$ cat config.mk
export PLATFORM = ihp-sg13g2
export DESIGN_NAME = nibble_capture_fifo
export DESIGN_NICKNAME = d
export VERILOG_FILES = /design/src/rtl/fsm_capture_pkg.sv /design/src/rtl/capture_fifo.sv /design/src/rtl/nibble_capture_fifo.sv
export SDC_FILE = /design/constraint.sdc
export NUM_CORES = 1
export LEC_CHECK = 0
export BUFFER_PORTS_ARGS = -buffer_cell sg13g2_buf_2
export CORE_MARGIN = 25
export CORE_UTILIZATION = 60
export DETAILED_ROUTE_END_ITERATION = 10
export HOLD_SLACK_MARGIN = 0.15
export PLACE_DENSITY = 0.82
export SETUP_SLACK_MARGIN = 0.05
export SYNTH_ARGS = -nofsm -noshare
export SYNTH_HDL_FRONTEND = slang
export SYNTH_SLANG_ARGS = --single-unit
$ cat constraint.sdc
create_clock -name clock -period 1.2 [get_ports clock]
set_input_delay 0.06 -clock clock [delete_from_list [all_inputs] [get_ports clock]]
set_output_delay 0.06 -clock clock [all_outputs]
set_load 0.02 [all_outputs]
$ cat src/rtl/fsm_capture_pkg.sv
// Shared definitions for the fsm output capture path.
//   CAP_WIDTH  : default sample width, equal to the fsm `y` width.
//   pk_state_t : packer state (low-nibble wait / high-nibble wait).
//   level_w()  : width of a 0..depth occupancy count.
package fsm_capture_pkg;

  localparam int CAP_WIDTH = 4;

  typedef enum logic {
    PK_LO = 1'b0,
    PK_HI = 1'b1
  } pk_state_t;

  // Occupancy runs 0..depth inclusive, so one bit more than the pointer.
  function automatic int level_w(input int depth);
    return $clog2(depth) + 1;
  endfunction

endpackage

$ cat src/rtl/capture_fifo.sv
// Generic synchronous first-word-fall-through FIFO.
//   clock, reset : rising-edge clock, synchronous active-high reset
//   flush        : synchronous clear of pointers and level (push/pop ignored)
//   push         : write request for push_data
//   accept       : push is taken this cycle (room, or a pop frees a slot)
//   pop          : consumer ready; a pop happens only while valid
//   pop_data     : head entry, combinational from mem[rd_ptr]
//   valid        : FIFO non-empty
//   level        : number of stored entries
// Handshake: a word moves out on a rising edge where valid && pop are both
// high; pop_data is held stable until that edge.
module capture_fifo
  import fsm_capture_pkg::*;
#(
  parameter  int DATA_W = 8,
  parameter  int DEPTH  = 8,
  localparam int PW     = $clog2(DEPTH),
  localparam int LW     = level_w(DEPTH)
) (
  input  logic              clock,
  input  logic              reset,
  input  logic              flush,
  input  logic              push,
  input  logic [DATA_W-1:0] push_data,
  output logic              accept,
  input  logic              pop,
  output logic [DATA_W-1:0] pop_data,
  output logic              valid,
  output logic [LW-1:0]     level
);

  logic [DATA_W-1:0] mem [DEPTH];
  logic [PW-1:0]     rd_ptr;
  logic [PW-1:0]     wr_ptr;
  logic              full;
  logic              do_pop;
  logic              do_push;

  // Full/empty come from the level count; pointers alone are ambiguous.
  assign valid    = (level != '0);
  assign full     = (level == LW'(DEPTH));
  assign do_pop   = pop & valid;
  // A same-cycle pop frees the head slot, so a push is accepted even when full.
  assign do_push  = push & (~full | do_pop);
  assign accept   = do_push;
  assign pop_data = mem[rd_ptr];

  always_ff @(posedge clock) begin
    if (reset || flush) begin
      rd_ptr <= '0;
      wr_ptr <= '0;
      level  <= '0;
    end else begin
      if (do_push) wr_ptr <= wr_ptr + PW'(1);
      if (do_pop)  rd_ptr <= rd_ptr + PW'(1);
      case ({do_push, do_pop})
        2'b10:   level <= level + LW'(1);
        2'b01:   level <= level - LW'(1);
        default: level <= level;
      endcase
    end
  end

  // Storage carries no reset; entries are only observable once written.
  always_ff @(posedge clock) begin
    if (!reset && !flush && do_push) mem[wr_ptr] <= push_data;
  end

endmodule

$ cat src/rtl/nibble_capture_fifo.sv
// Packs pairs of fsm output samples into 2*WIDTH-bit words and buffers them
// in a FWFT FIFO drained over a valid/ready port.
//   clock, reset : rising-edge clock, synchronous active-high reset
//   in_valid     : sample strobe (never stalled)
//   in_data      : sample value
//   flush        : clears packer and FIFO, keeps overflow
//   out_valid    : FIFO non-empty
//   out_ready    : consumer accepts out_data when out_valid is high
//   out_data     : head word {second sample, first sample}
//   level        : words held in the FIFO
//   overflow     : sticky, set when a completed word is dropped
//   pk_state     : packer state, for observation
// Handshake: a word transfers on a rising edge where out_valid && out_ready.
module nibble_capture_fifo
  import fsm_capture_pkg::*;
#(
  parameter  int WIDTH = CAP_WIDTH,
  parameter  int DEPTH = 8,
  localparam int LW    = level_w(DEPTH)
) (
  input  logic               clock,
  input  logic               reset,
  input  logic               in_valid,
  input  logic [WIDTH-1:0]   in_data,
  input  logic               flush,
  output logic               out_valid,
  input  logic               out_ready,
  output logic [2*WIDTH-1:0] out_data,
  output logic [LW-1:0]      level,
  output logic               overflow,
  output pk_state_t          pk_state
);

  pk_state_t        state;
  logic [WIDTH-1:0] hold;
  logic             word_push;
  logic             accept;

  assign pk_state  = state;
  // The second sample of a pair completes a word in the same cycle.
  assign word_push = (state == PK_HI) & in_valid & ~flush;

  always_ff @(posedge clock) begin
    if (reset) begin
      state <= PK_LO;
      hold  <= '0;
    end else if (flush) begin
      state <= PK_LO;
    end else if (in_valid) begin
      if (state == PK_LO) begin
        hold  <= in_data;
        state <= PK_HI;
      end else begin
        // Return to PK_LO whether or not the word found room.
        state <= PK_LO;
      end
    end
  end

  always_ff @(posedge clock) begin
    if (reset) begin
      overflow <= 1'b0;
    end else if (word_push && !accept) begin
      overflow <= 1'b1;
    end
  end

  capture_fifo #(
    .DATA_W (2 * WIDTH),
    .DEPTH  (DEPTH)
  ) u_fifo (
    .clock     (clock),
    .reset     (reset),
    .flush     (flush),
    .push      (word_push),
    .push_data ({in_data, hold}),
    .accept    (accept),
    .pop       (out_ready),
    .pop_data  (out_data),
    .valid     (out_valid),
    .level     (level)
  );

endmodule

# Yosys cells after proc, flatten, opt, wreduce, memory -nomap -nowiden
# Memories as Yosys holds them, arrays and structs flattened. A register that Yosys moved wholly into a read port is not among the register bits.
# Cells that the tools add are included.
# Widths: inputs -> output; s select.
# totals
ff_bits	16
latch_bits	0
ram_bits	64
mem_bits_ro	0
in_bits	9
out_inout_bits	15
elab_cells	39
memories	1
# classes
n_addsub	4
multipliers	0
div	0
magnitude_cmp	0
n_eq_ne	3
shifts	0
muxes	6
n_bitwise	8
n_reduce_logical	11
# mem_list
memory	depth	word_bits	read_ports	rd_ports_with_merged_regs	write_ports	line	rtl
u_fifo.mem	8	8	1	1	1	capture_fifo.sv:32	logic [DATA_W-1:0] mem [DEPTH];
# op_table
operator	count
$pmux 4 s2	1
$add 3x1->3 const B	2
$mux 3	2
$add 4x1->4 const B	1
$and 1x1->1	4
$eq 4x4->1 const B	1
$reduce_bool 4->1	1
$sub 4x1->4 const B	1
$logic_and 1x1->1	3
$logic_not 1->1	3
$mux 1	3
$not 1->1	3
$reduce_and 3->1	1
$eq 2x1->1 const B	1
$eq 2x2->1 const B	1
$reduce_bool 2->1	1
$reduce_or 2->1	1
$logic_or 1x1->1	1
$or 1x1->1	1

# Depth between registers and ports, before layout
# Gate-level depths: netlist (run 1).
# depth
ltp_word	7
ltp_mapped	6
depth_no_buf	4

# Cells and area by module
# From an unflattened synthesis (run 1), not the netlist that was laid out.
# hier_totals
cells_unflattened	283
area_unflattened_um2	7134.1
# by_module_without_submodules
mod	instances	cells_per_inst	area_each_um2	seq_area_each_um2
capture_fifo	1	255	6597.1	3772.1
nibble_capture_fifo	1	28	537.1	293.9

# Worst setup path after synthesis (run 1)
# Ideal clock, no wire load.
# synth_path
path_type	register -> register
from	reg u_fifo.level[0]
to	mem u_fifo.mem[4][0]
setup_time_ps	122
t_arrival_ps	1032
t_required_ps	1078
setup_slack_ps	46
path_stages_with_launch	7
n_path_buf	2
synth_period_minus_slack_ps	1154
path_cell_list	dfrbpq_1 -> nand2b_2 -> or4_1 -> buf_4 -> and4_1 -> buf_4 -> mux2_1
# synth_between
elab_chain_len	7
elab_cells_between_ends	9
cone_classes	eq/ne: 1; mux: 2; bitwise: 4; reduce/logical: 2
# synth_rtl
item	line	rtl
from (decl)	capture_fifo.sv:29	output logic [LW-1:0] level
from (signal assigned)	capture_fifo.sv:57	2'b10: level <= level + LW'(1);
from (signal assigned)	capture_fifo.sv:58	2'b01: level <= level - LW'(1);
from (signal assigned)	capture_fifo.sv:59	default: level <= level;
$reduce_bool 4->1 or $eq 4x4->1 (tied branches)	capture_fifo.sv:40, capture_fifo.sv:41	
$and 1x1->1 or $not 1->1 (tied branches)	capture_fifo.sv:42, capture_fifo.sv:44	
$or 1x1->1 (*)	capture_fifo.sv:44	assign do_push = push & (~full | do_pop);
$and 1x1->1 (*)	capture_fifo.sv:44	
$logic_and 1x1->1 (*)	capture_fifo.sv:66	if (!reset && !flush && do_push) mem[wr_ptr] <= push_data;
$mux 1 (*)	capture_fifo.sv:66	
$mux 1 (not written as such) (*)	capture_fifo.sv:66	
to (decl)	capture_fifo.sv:32	
# Mark *: on every way between the ends. The rest lies on a longest branch, timed or not.

==> results of run 1 <==
## metrics by stage
step	setup WS, ns	TNS, ns	std cells
global route	-0.0829	-0.732	457
detailed placement	0.0442	0	411
floorplan	0.114	0	373
finish	-0.00454	-0.0117	457
global placement	0.0764	0	411
CTS	-0.0327	-0.161	449
## critical path, cell delays in order (launching register included)
cell and delay (ns):
dfrbpq_2 0.24, buf_16 0.11, mux4_1 0.23, mux2_1 0.12
buf_2 0.10
## cell usage in the layout, fill, tap and decap left out, drive strengths merged
cell / instances
mux2: 74
inv: 17
xnor2: 1
o21ai: 3
or2: 2
a221oi: 2
nand4: 8
nand3b: 1
nor2: 13
nor3: 10
nand2b: 7
nor2b: 4
dfrbpq: 83
a21oi: 10
mux4: 16
xor2: 3
nor4: 2
dlygate4sd3: 8
and4: 1
buf: 86
or4: 2
and2: 4
and3: 2
or3: 1
nand3: 4
nand2: 9
a22oi: 1
tiehi: 83
## power groups by stage
stage | registers [mW] | clock network (mW) | logic [mW]
detailed placement | 3.84 | 0 | 0.190
global placement | 3.83 | 0 | 0.186
global route | 3.79 | 1.91 | 0.244
floorplan | 3.83 | 0 | 0.125
CTS | 3.79 | 1.79 | 0.207
finish | 3.80 | 1.76 | 0.220
## logic make-up after synthesis
group	count (synthesis)
AO/OA/AOI/OAI	16
XOR/XNOR	4
flip-flops	83
AND/OR/NAND/NOR	70
multiplexers	90
other	1
buffers and inverters	27
## what timing repair did
action | CTS | global route
endpoints found under the setup margin | 12 | 49
hold buffers | 8 | 0
setup buffers | 0 | 8
endpoints found under the hold margin | 42 | 0
pin swaps | 0 | 7
resized for setup | 14 | 10
## layout make-up
cell class                      count  area share
Sequential cell                    83       0.456
Timing Repair Buffer               77       0.101
Tie cell                           83      0.0675
Inverter                            4     0.00244
Clock buffer                       17      0.0439
Clock inverter                     13     0.00793
Multi-Input combinational cell    180       0.321
## state kept, by name, indices dropped and copies added, names as in the netlist, named ones only
register	cells
u_fifo.mem	64
u_fifo.rd_ptr	3
u_fifo.level	4
overflow	1
pk_state	1
u_fifo.wr_ptr	3
hold	4
## final timing paths
kind	slack, ns	cells after the start	end
max	-0.005	4	out_data[4]
min	0.18	5	u_fifo.level[3]
max reg2reg	0.03	6	u_fifo.mem[1][0]
min reg2reg	0.30	2	overflow
## layer usage
layer / wire length (µm) / GRT usage / up-vias
Metal4: 441 / 0.00279 / 2
Metal3: 4660 / 0.0902 / 67
Metal5: 12 / 0 / -
Metal1: - / - / 1383
Metal2: 6520 / 0.170 / 1139
==> flow_summary.json, run 1 <==
{
  "outcome": "complete, but fails checks",
  "failed_checks": "max-fanout violations, negative setup slack",
  "cp.required_ns": 1.14,
  "dr.pass1.iters": 4,
  "yosys-mux-area-fraction": 0.271,
  "min_from": "out_ready",
  "row_count": 28,
  "die-area_um2": 25500,
  "finalWirelength_um": 11600,
  "synth-seq-area-share": 0.564,
  "wire_per_inst_um": 25.5,
  "start_util": 0.625,
  "syn_to_final_growth_pct": 23.8,
  "r2r_start": "u_fifo.level[0]",
  "grt_use_total": 0.0633,
  "synthSimpleGateAreaFrac": 0.0959,
  "grt.overflow.total": 0,
  "worstSetupEndpointType": "output pin",
  "critPathKind": "register to output pin",
  "drcViolationCount": 0,
  "hold_viol_final": 0,
  "fp.coreArea_um2": 11500,
  "p_switching_uw": 856,
  "final.setup.worst_slack_ns": -0.00454,
  "hold_class": "input port to register",
  "p_sw_frac": 0.148,
  "antenna_cells": 0,
  "grt_pass1_wl_um": 18400,
  "p_seq_frac": 0.657,
  "yosys.area.top_type_share": 0.564,
  "yosysTopAreaCell": "dfrbpq_1",
  "die_h_um": 160,
  "tightestPinTransition_ns": 0.291,
  "worstSkewPairLatency_ns": 0.33,
  "clk_pin_slew_ns": 0.03,
  "synth_comb_area_leader": "multiplexers",
  "critPathArrivalTime_ns": 1.14,
  "cts_buffers": 17,
  "postSynthCellCount": 291,
  "power.internal_mw": 4.92,
  "synth-seq-cells": 83,
  "drv_slew": 0,
  "route.antenna.remaining_nets": 0,
  "drv_fanout": 1,
  "synth_most_common_cell": "dfrbpq_1",
  "max_slew_margin": 0.884,
  "power_frac_comb": 0.038,
  "placed_area_um2": 8120,
  "synth_area_per_cell_um2": 24.8,
  "multi_input_area_um2": 2860,
  "htreeDepth": 4,
  "globalplace.congestion": 0.490,
  "synth_warnings": 1,
  "drv_cap": 0,
  "total_power_mw": 5.78,
  "vias": 2591,
  "fin_skew_ns": 0.00355,
  "cts_sinks": 83,
  "synthTopCellsByArea": "dfrbpq_1 (56%), mux2_1 (19%), mux4_1 (8.5%), buf_4 (2.2%), a21oi_1 (1.3%)",
  "ir_drop_v": 0.00655,
  "dp_hpwl_um": 8300,
  "drtIter0Drc": 172,
  "critPathMaxFanout": 8,
  "pin_count": 24,
  "whs_ns": 0.177,
  "drive_gt1_frac": 0.153,
  "synth_compound_area_frac": 0.0219,
  "grt_setup_unrepaired": "yes",
  "period_share": 1.00,
  "min_period_ns": 1.20,
  "max_clock_freq_mhz": 830,
  "fin_area_um2": 8920,
  "nets": 455,
  "grt_max_degree": 17,
  "regArea_um2": 4070,
  "p_clk_frac": 0.305,
  "nWellTaps": 0,
  "p_leak_nw": 226,
  "post-route-util": 0.773,
  "clock-root-buffer": "buf_4",
  "grt_pass1_vias": 2774,
  "pwr_density_cell_nw_per_um2": 648,
  "nFillCells": 445,
  "cts_tree": "built",
  "ys_types": 35,
  "clk_path_buf_depth": 2,
  "synthFlopType": "dfrbpq_1",
  "fp.dieW_um": 160,
  "critPathLaunchType": "register",
  "io_buffers": 23,
  "final-setup-viol-count": 3,
  "netlist_area_um2": 7200,
  "vias_per_cell": 5.67,
  "yosys.area_share.xor_xnor": 0.00806,
  "antenna_found_initial": 0,
  "synth_commonest_cells": "dfrbpq_1 (83), mux2_1 (74), mux4_1 (16), nor2_1 (12), buf_4 (11)"
}
(Power assumes the default switching activity.)
==> run 2: changes to the inputs <==
--- a/config.mk
+++ b/config.mk
@@ -9,6 +9,7 @@
 export CORE_MARGIN = 25
 export CORE_UTILIZATION = 60
 export DETAILED_ROUTE_END_ITERATION = 10
+export GPL_TIMING_DRIVEN = 0
 export HOLD_SLACK_MARGIN = 0.15
 export PLACE_DENSITY = 0.82
 export SETUP_SLACK_MARGIN = 0.05
==> constraint.sdc (replaced) <==
create_clock -name clock -period 1.3 [get_ports clock]
set_input_delay 0.065 -clock clock [delete_from_list [all_inputs] [get_ports clock]]
set_output_delay 0.065 -clock clock [all_outputs]
set_load 0.02 [all_outputs]
==> run 2 against run 1 <==
Effect of this change:
- the flow finishes with violations (max-fanout violations)
- total power fell by 7.0%
- die area stayed put
- clock power shrank 7%
- combinational power up 5%
- critical path type unchanged
- highest routed layer is now Metal4
==> flow_summary.json, run 2 (synthesized netlist as in run 1, its figures left out) <==
{
  "outcome": "complete, but fails checks",
  "failed_checks": "max-fanout violations",
  "tightestPinTransition_ns": 0.321,
  "critPathMaxFanout": 8,
  "drv_cap": 0,
  "dpl_worst_slack_ns": -0.204,
  "crit_top_cell": "buf_16",
  "drv_slew": 0,
  "critPathBufInv": 4,
  "ir_drop_v": 0.00752,
  "pwr_density_cell_nw_per_um2": 587,
  "wl_metal2_um": 6950,
  "period_share": 0.982,
  "p_leak_nw": 227,
  "drive_gt1_frac": 0.165,
  "reg_top3": "u_fifo.mem x64, hold x4, u_fifo.level x4",
  "regMostFlops": "u_fifo.mem",
  "row_count": 28,
  "fp.coreArea_um2": 11500,
  "drtIter0Drc": 229,
  "grt_use_total": 0.0678,
  "final.setup.worst_slack_ns": 0.0240,
  "cp_slowest_cell": "mux4_1",
  "wire_per_inst_um": 27.1,
  "pin_count": 24,
  "cpPeakStageDelay_ns": 0.22,
  "cts_tree": "built",
  "final_common_cell": "tiehi",
  "clock-root-buffer": "buf_4",
  "antenna_cells": 0,
  "critPathArrivalTime_ns": 1.21,
  "wl_metal4_um": 546,
  "drcViolationCount": 0,
  "r2r_start": "u_fifo.level[0]",
  "worstSetupEndpointType": "output pin",
  "vias": 2712,
  "clk_pin_slew_ns": 0.03,
  "grt.overflow.total": 0,
  "grt_pass1_wl_um": 19400,
  "drv_fanout": 1,
  "max_clock_freq_mhz": 784,
  "max_slew_margin": 0.872,
  "finalWirelength_um": 12500,
  "globalplace.congestion": 0.479,
  "htreeDepth": 4,
  "hold_viol_final": 0,
  "worstSkewPairLatency_ns": 0.34,
  "whs_path_depth": 2,
  "final_cell_mix": "tiehi (83), dfrbpq_1 (80), mux2_1 (74), buf_8 (32), buf_1 (25)",
  "critical-path-top-delay-family": "multiplexers",
  "dp_hpwl_um": 8610,
  "critPathKind": "register to output pin",
  "die-area_um2": 25500,
  "largest_reg_flops": 64,
  "wl_metal3_um": 5020,
  "cts_sinks": 83,
  "antenna_found_initial": 0,
  "syn_to_final_growth_pct": 27.0,
  "min_period_ns": 1.28,
  "cts_buffers": 17,
  "worstHoldEndpoint": "overflow",
  "critPathLaunchType": "register",
  "clk_path_buf_depth": 2,
  "final-setup-viol-count": 0,
  "start_util": 0.625,
  "rr_worst_depth": 7,
  "reg2reg_slack_ns": 0.10,
  "fp.dieW_um": 160,
  "total_power_mw": 5.37,
  "r2r_end": "u_fifo.mem[2][7]",
  "route.antenna.remaining_nets": 0,
  "grt_setup_unrepaired": "yes",
  "hold_class": "register to register",
  "cp.required_ns": 1.24,
  "grt_pass1_vias": 2777,
  "fin_skew_ns": 0.00873,
  "cp_cell_sequence": "buf_8 -> buf_16 -> buf_16 -> mux4_1 -> mux2_1 -> buf_2",
  "nets": 459,
  "min_from": "overflow",
  "dr.pass1.iters": 4,
  "nWellTaps": 0,
  "io_buffers": 23,
  "grt_max_degree": 17,
  "die_h_um": 160,
  "post-route-util": 0.793,
  "vias_per_cell": 5.88
}
run 2: power breakdown:
part           switching, mW  internal, mW
combinational          0.116         0.115
clock                  0.682         0.958
sequential            0.0107          3.49
run 2: tightest hold or removal path, stage by stage, from the launching register on:
cell and delay [ns]:
dfrbpq_1 0.18, a21oi_1 0.05, nor2_1 0.03
run 2: layout make-up:
cell class | count | area (µm²)
multi-input cells | 180 | 2860
inverters | 4 | 21.8
repair buffers | 59 | 795
clock inverters | 13 | 70.8
tie cells | 83 | 602
fillers | 391 | 2380
plain buffers | 22 | 337
flip-flops and latches | 83 | 4070
clock buffers | 17 | 392
run 2: layer usage:
metal	global-route usage	share of wire	vias up
Metal5	0	0	-
Metal4	0.000697	0.044	0
Metal3	0.0952	0.40	85
Metal2	0.186	0.56	1230
Metal1	-	-	1397
run 2: timing repair:
item                       CTS  global route
pin swaps                    1             4
setup endpoints to repair   65            64
setup buffers                3             7
hold buffers                 8             0
resized for setup           24            17
hold endpoints to repair    45             0
run 2: how the worst max path moves through the flow:
stage | end | slack [ns] | cells after the start
floorplan | u_fifo.mem[4][0] | 0.15 | 6
global placement | out_data[0] | 0.03 | 5
detailed placement | u_fifo.mem[3][1] | -0.20 | 8
CTS | out_data[5] | -0.0004 | 6
global route | out_data[5] | -0.05 | 6
finish | out_data[4] | 0.02 | 6
run 2: through the flow:
step | TNS (ns) | cells | hold WS (ns) | instance area, µm²
after floorplan | 0 | 373 | 0.118 | 7800
after global placement | 0 | 396 | 0.267 | 8010
after detailed placement | -3.35 | 414 | 0.273 | 8140
after CTS | -0.000352 | 454 | 0.290 | 8970
after global routing | -0.192 | 461 | 0.272 | 9150
final | 0 | 461 | 0.289 | 9150
==> run 3: changes to the inputs <==
--- a/config.mk
+++ b/config.mk
@@ -12,6 +12,7 @@
 export GPL_TIMING_DRIVEN = 0
 export HOLD_SLACK_MARGIN = 0.15
 export PLACE_DENSITY = 0.82
+export REMOVE_ABC_BUFFERS = 1
 export SETUP_SLACK_MARGIN = 0.05
 export SYNTH_ARGS = -nofsm -noshare
 export SYNTH_HDL_FRONTEND = slang
==> run 3 against run 2 <==
Effect of this change:
- worst setup slack improved by 0.0062 ns
- count of clock-buffer cells in the layout unchanged
- critical path depth decreased by 1
- the run still ends with max-fanout violations unresolved
==> flow_summary.json, run 3 (synthesized netlist as in run 1, its figures left out) <==
{
  "wire_per_inst_um": 27.6,
  "final.setup.worst_slack_ns": 0.0301,
  "fin_cells": 465,
  "worstSkewPairLatency_ns": 0.34,
  "grt_setup_unrepaired": "yes",
  "failed_checks": "max-fanout violations",
  "antenna_found_initial": 0,
  "fin_skew_ns": 0.00427,
  "antenna_cells": 0,
  "cts_buffers": 17,
  "cts_sinks": 83,
  "tightestPinTransition_ns": 0.322,
  "final_cell_mix": "tiehi (83), dfrbpq_1 (80), mux2_1 (74), buf_8 (31), buf_2 (26)",
  "io_buffers": 23,
  "grt.overflow.total": 0,
  "pwr_density_cell_nw_per_um2": 584,
  "outcome": "complete, but fails checks",
  "dr.max_layer_used": "Metal4",
  "period_share": 0.977,
  "vias_per_cell": 5.82,
  "drcViolationCount": 0,
  "clk_path_buf_depth": 2,
  "dr.pass1.iters": 4,
  "whs_ns": 0.156,
  "regMostFlops": "u_fifo.mem",
  "grt_use_total": 0.0697,
  "clk_pin_slew_ns": 0.03,
  "dp_hpwl_um": 8270,
  "nWellTaps": 0,
  "reg_top3": "u_fifo.mem x64, hold x4, u_fifo.level x4",
  "final_common_cell": "tiehi",
  "drv_slew": 0,
  "drv_fanout": 1,
  "clock-root-buffer": "buf_4",
  "p_leak_nw": 223,
  "largest_reg_flops": 64,
  "hold_class": "input port to register",
  "cts_tree": "built",
  "row_count": 28,
  "die-area_um2": 25500,
  "wl_metal4_um": 302,
  "critPathKind": "register to output pin",
  "wl_metal2_um": 7480,
  "drive_gt1_frac": 0.166,
  "max_clock_freq_mhz": 787,
  "grt_pass1_vias": 2865,
  "hold_viol_final": 0,
  "pin_count": 24,
  "globalplace.congestion": 0.484,
  "fin_area_um2": 9160,
  "max_slew_margin": 0.871,
  "die_h_um": 160,
  "dp.cells": 396,
  "final-setup-viol-count": 0,
  "grt_pass1_wl_um": 19900,
  "vias": 2707,
  "htreeDepth": 4,
  "ir_drop_v": 0.00416,
  "fp.coreArea_um2": 11500,
  "critPathArrivalTime_ns": 1.20,
  "start_util": 0.625,
  "total_power_mw": 5.35,
  "finalWirelength_um": 12800,
  "fp.dieW_um": 160,
  "critPathMaxFanout": 5,
  "wl_metal3_um": 5060,
  "placed_area_um2": 7930,
  "cp.required_ns": 1.24,
  "worstSetupEndpointType": "output pin",
  "min_period_ns": 1.27,
  "critPathLaunchType": "register",
  "grt_max_degree": 17,
  "drv_cap": 0,
  "route.antenna.remaining_nets": 0,
  "dpl_worst_slack_ns": -0.547,
  "drtIter0Drc": 184,
  "nets": 463,
  "syn_to_final_growth_pct": 27.2
}
==> run 3: cell types whose count changed in the layout (fill, tap and decap cells not counted), sizes merged <==
cell | previous run | this run
buf | 90 | 88
dlygate4sd2 | 0 | 1
dlygate4sd3 | 8 | 13
==> run 3: stage by stage <==
stage	setup TNS, ns	utilization
5_1_grt	-0.169	0.795
2_1_floorplan	-1.14	-
4_1_cts	0	0.778
6_report	0	0.795
3_5_place_dp	-24.28	0.687
3_3_place_gp	-19.43	0.673
==> run 3: power by group <==
part           total (mW)  switching [mW]  internal [mW]
logic               0.218           0.112          0.106
registers            3.50          0.0109           3.49
clock network        1.63           0.670          0.958
total                5.35           0.794           4.56
==> run 3: final cells by class <==
cell class / instances / area (µm²)
tie: 83 / 602
fill: 402 / 2370
timing repair buffer: 85 / 1140
sequential: 83 / 4070
clock buffer: 17 / 392
clock inverter: 13 / 70.8
inverter: 4 / 21.8
multi-input combinational: 180 / 2860
==> run 3: repair_timing <==
action	in CTS	in global routing
pin swaps	7	5
setup buffers	16	9
endpoints found under the hold margin	48	0
gates resized for setup	24	17
endpoints found under the setup margin	72	73
hold buffers	14	0
==> run 3: critical path: stages, from the launching register on <==
cell and delay [ns]:
dfrbpq_2 0.22, buf_16 0.09, buf_1 0.09, mux4_1 0.23, mux2_1 0.13, buf_2 0.10
==> run 3: final timing paths <==
| check | startpoint | end | slack (ns) | cells after the start |
|---|---|---|---|---|
| max | register | out_data[4] | 0.03 | 5 |
| min | in_valid | hold[3] | 0.16 | 5 |
| max reg2reg | u_fifo.level[0] | u_fifo.mem[2][5] | 0.05 | 7 |
| min reg2reg | overflow | overflow | 0.30 | 2 |
==> run 3: metal layers <==
layer | track usage | vias up
Metal4 | 0 | 0
Metal5 | 0 | -
Metal2 | 0.187 | 1253
Metal3 | 0.101 | 53
Metal1 | - | 1401
